==> config.mk <==
export PLATFORM = ihp-sg13g2
export DESIGN_NAME = led_sat_counter
export DESIGN_NICKNAME = d
export VERILOG_FILES = /design/src/rtl/led_sat_counter.sv
export SDC_FILE = /design/constraint.sdc
export NUM_CORES = 1
export LEC_CHECK = 0
export BUFFER_PORTS_ARGS = -buffer_cell sg13g2_buf_2
export CELL_PAD_IN_SITES_DETAIL_PLACEMENT = 0
export CELL_PAD_IN_SITES_GLOBAL_PLACEMENT = 1
export CORE_MARGIN = 18
export CORE_UTILIZATION = 38
export DETAILED_ROUTE_END_ITERATION = 8
export PLACE_DENSITY_LB_ADDON = 0.1
export SLEW_MARGIN = 20
export SYNTH_ARGS = -nofsm -noshare
export SYNTH_HDL_FRONTEND = slang
export SYNTH_SLANG_ARGS = --single-unit
==> constraint.sdc <==
create_clock -name clk -period 1 [get_ports clk]
set_input_delay 0.05 -clock clk [delete_from_list [all_inputs] [get_ports clk]]
set_output_delay 0.05 -clock clk [all_outputs]
set_load 0.005 [all_outputs]
==> src/rtl/led_sat_counter.sv <==
// led_sat_counter: W-bit up counter that sticks at all-ones.
//   clk   - clock
//   rst   - asynchronous active-high reset (count -> 0)
//   clr   - synchronous clear; an increment on the same edge leaves count = 1
//   inc   - increment request
//   count - registered count value
module led_sat_counter #(
  parameter int W = 16
) (
  input  logic         clk,
  input  logic         rst,
  input  logic         clr,
  input  logic         inc,
  output logic [W-1:0] count
);

  logic [W-1:0] count_r;

  // Count register: clear first, then apply the increment, holding at all-ones.
  always_ff @(posedge clk or posedge rst) begin
    if (rst) begin
      count_r <= {W{1'b0}};
    end else if (clr) begin
      count_r <= inc ? W'(1'b1) : {W{1'b0}};
    end else if (inc && (count_r != {W{1'b1}})) begin
      count_r <= count_r + W'(1'b1);
    end else begin
      count_r <= count_r;
    end
  end

  assign count = count_r;

endmodule

[Word level (Yosys, flattened, before mapping)]
Cells that the tools add are included.
Storage, ports and cells
  register bits after elaboration: 16
  input port bits: 4
  word-level logic and storage cells: 8
Operators by class
  add/sub/neg operators: 1
  equal/unequal tests: 1
  mux-type cells: 3
  reduce and logical (&&, ||, !) cells: 2
Operators with widths (count)
  16-bit two-way mux: 2
  16-bit by 1-bit adder with 16-bit output, second input constant: 1
  16-bit != test, second input constant: 1
  2-bit nonzero test: 1
  1-bit logical AND: 1
  1-bit two-way mux: 1

[Longest topological paths before layout]
  depth in word-level cells: 4
  mapped depth: 5
  mapped depth without buffers: 4

[Least setup slack after synthesis]
OpenSTA, ideal clock, no wires.
  path type: flip-flop to flip-flop
  from: register count_r[3], in the netlist count[3]
  to: register count_r[8], in the netlist count[8]
  arrival time: 993 ps
  required time: 878 ps
  slack: -114 ps
  stages on the path, launching flop included: 6
  path buffers: 1
  period minus slack after synthesis: 1114 ps
  cells stage by stage: dfrbpq_1 nand4_1 or2_2 buf_4 nor3_1 mux2_1
Between the ends
  cells in the longest elaborated chain, start to end: 3
  elaborated cells between the ends (all ways): 6
  those cells by class: 1 x add/sub; 1 x eq/ne; 2 x mux; 2 x reduce/logical
RTL lines
  start, declared: RTL line 17  | logic [W-1:0] count_r;
  start signal, assigned: RTL line 22  | count_r <= {W{1'b0}};
  start signal, assigned: RTL line 24  | count_r <= inc ? W'(1'b1) : {W{1'b0}};
  start signal, assigned: RTL line 26  | count_r <= count_r + W'(1'b1);
  16-bit by 1-bit adder with 16-bit output or 16-bit != test (tied branches): RTL line 26, 25
  16-bit two-way mux or 1-bit logical AND (tied branches): RTL line 25  | end else if (inc && (count_r != {W{1'b1}})) begin
  16-bit two-way mux or 2-bit nonzero test (tied branches)
Parallel ways exist; a longest one is shown, timed or not. The select of a mux whose other input is x is not followed.
A chain may end at the register's enable or synchronous reset.

[Worst setup path in the final report]
  from: register count_r[0], in the netlist count[0]
  to: register count_r[15], in the netlist count[15]
The elaborated chain is that of the path after synthesis.

==> run metrics <==
outcome finished with violations; failing checks negative setup slack; H-tree depth 2; skew final 0.0102 ns; FF/Latch Area 795 um2; Critical Path RT 1.06 ns; most frequent cell after synthesis dfrbpq_1; Ant. Diodes 0; Initial Utilization 40.5%; kind of end point of the critical path flip-flop; post-DR vias/cell 5.66; routed length on Metal2 1750 um; Placement Rows 16; crit path to count[15]; TritonCTS Buffers 5; share of layout cells above drive strength 1 31.6%; Vias 877; mapped cell area 0.00156 mm2; Yosys cell types 23; post-synth top area cell dfrbpq_1; crit path launch type flip-flop; # DRC 0; Area Growth Syn to Fin 35.7%; top_reg_cell synth dfrbpq_1; static leakage 115 nW; slew margin rel. 90.6%; worst r2r dst count[15]; DIE AREA 0.0100 mm2; GRT Overall Usage 4.82%; Post-Route WL 3210 um; Synth Instances 97; TritonCTS Sinks 16; HP Class input pin to flip-flop; Seq/Total Area, Yosys 50.2%; crit path from count[0]; FF+latch count, synth 16; synthesis warning total 1; drt pass-1 iters 4; max-fanout violation count 0; Post-Syn Nets 101; Clk Latency, worst-skew pair 0.19 ns; core area 0.00386 mm2; post-synth top area share 50.2%; Final Net Count 158; Tcrit/Tclk final 102%; final-report hold violation count 0; initial DRC count 49; Chip Height 100 um; mean post-synth cell area 16.1 um2; CTS root buffer buf_2; setup violators final 2; Final min period 1.02 ns; worst r2r src count[0]; FILL cells 240; Max-Cap Viols 0; Tapcells 0; Routability Congestion 0.471; largest cells by area after synthesis dfrbpq_1, a21oi_1, nor3_1; WL/cell 20.7 um; GR Overflow Total 0; fmax 0.984 GHz; Ports 20; max-slew violations 0; area of the multi-input gates 762 um2; Setup CP Type flip-flop to flip-flop; pre-CTS WS -0.00278 ns; largest fanout on the critical path 5; most instantiated cells after synthesis dfrbpq_1, a21oi_1, nor3_1, inv_1; CTS tree done; RSZ-0062 raised after global routing true; clk slew on worst S/H paths 0.05 ns; power density cells 572 mW/mm2; hold_ws 0.0386 ns; largest net degree at the start of global routing 9; first-pass GRT wire length 5060 um; fin worst setup slack -0.0161 ns; Worst R2R Setup Slack -0.02 ns; Metal3 Wirelength 1390 um; hold buffer count at cts 0; post-route design area 0.00212 mm2; worst-margin pin slew 0.236 ns; die width 100 um; Post-DP HPWL 2500 um; FF-to-FF path depth 6; Max clock buf depth 2; routed wl Metal4 71 um; number of flip-flops in the largest register 16; initial antenna violation count 0; crit path DAT 1.08 ns; VDD IR-drop max 7.48 mV; dpl cell area 0.00195 mm2; vias in the first global route 827; antenna viol nets, final 0; Port Buffers 19
-- per-layer routing --
metal   share of wire, %  vias up  GRT usage (%)
Metal1                 -      481              -
Metal2                54      384           12.3
Metal3                43       12           7.54
Metal4               2.2        0              0
Metal5                 0        -              0
-- layout make-up --
type | instances | area share [%]
sequential | 16 | 37.5
multi-input combinational | 69 | 36.0
timing repair buffer | 53 | 21.1
clock buffer | 8 | 3.17
inverter | 9 | 2.31
-- worst min path at each step --
stage | from | endpoint | slack, ns | cells past startpoint
floorplan | inc | count[0] | 0.16 | 2
CTS | clr | count[1] | 0.03 | 2
detailed placement | clr | count[1] | 0.23 | 2
global route | clr | count[1] | 0.03 | 2
finish | clr | count[1] | 0.04 | 2
global placement | clr | count[1] | 0.23 | 2
-- worst max-delay path, stage by stage, from the launching register on --
cell and delay [ns]:
dfrbpq_2 0.19, nand4_1 0.11, buf_2 0.12, nor4_2 0.16, buf_2 0.12, nand4_1 0.11
a21oi_1 0.08
-- cells by family after synthesis --
kind of cell    synth area share [%]
simple gates                    29.8
compound gates                  12.5
flops                           50.2
buf+inv                         5.11
mux                             2.32
-- placed cells by master (no fill, tap or decap), types with 6 or more instances in the layout --
| cell type | Yosys | routed |
|---|---|---|
| nor2_1 | 6 | 6 |
| inv_1 | 9 | 9 |
| buf_1 | 1 | 30 |
| buf_2 | 1 | 30 |
| o21ai_1 | 6 | 6 |
| dfrbpq_2 | 0 | 6 |
| nand4_1 | 6 | 6 |
| a21oi_1 | 14 | 9 |
| dfrbpq_1 | 16 | 10 |
-- through the flow --
| step | total power [W] | std cells | util [%] | setup TNS (ns) |
|---|---|---|---|---|
| after global routing | 0.00125 | 155 | 54.9 | -0.581 |
| final | 0.00121 | 155 | 54.9 | -0.0264 |
| after floorplan | 0.000913 | 97 | - | -0.0992 |
| after detailed placement | 0.000943 | 141 | 50.6 | -0.00278 |
| after global placement | 0.000942 | 141 | 50.6 | -0.0193 |
| after CTS | 0.00121 | 149 | 52.4 | -0.0270 |
-- power breakdown --
group | internal (W) | total, W | switching, W
registers | 0.000873 | 0.000876 | 0.00000280
clock network | 0.000132 | 0.000280 | 0.000148
logic | 0.0000205 | 0.0000551 | 0.0000346
total | 0.00103 | 0.00121 | 0.000185
-- what timing repair did --
action	4_1_cts	5_1_grt
setup endpoints to repair	5	16
resized for setup	2	10
setup buffers	0	6
pin swaps	3	17
Note: power is estimated with default switching activity, not from simulation.
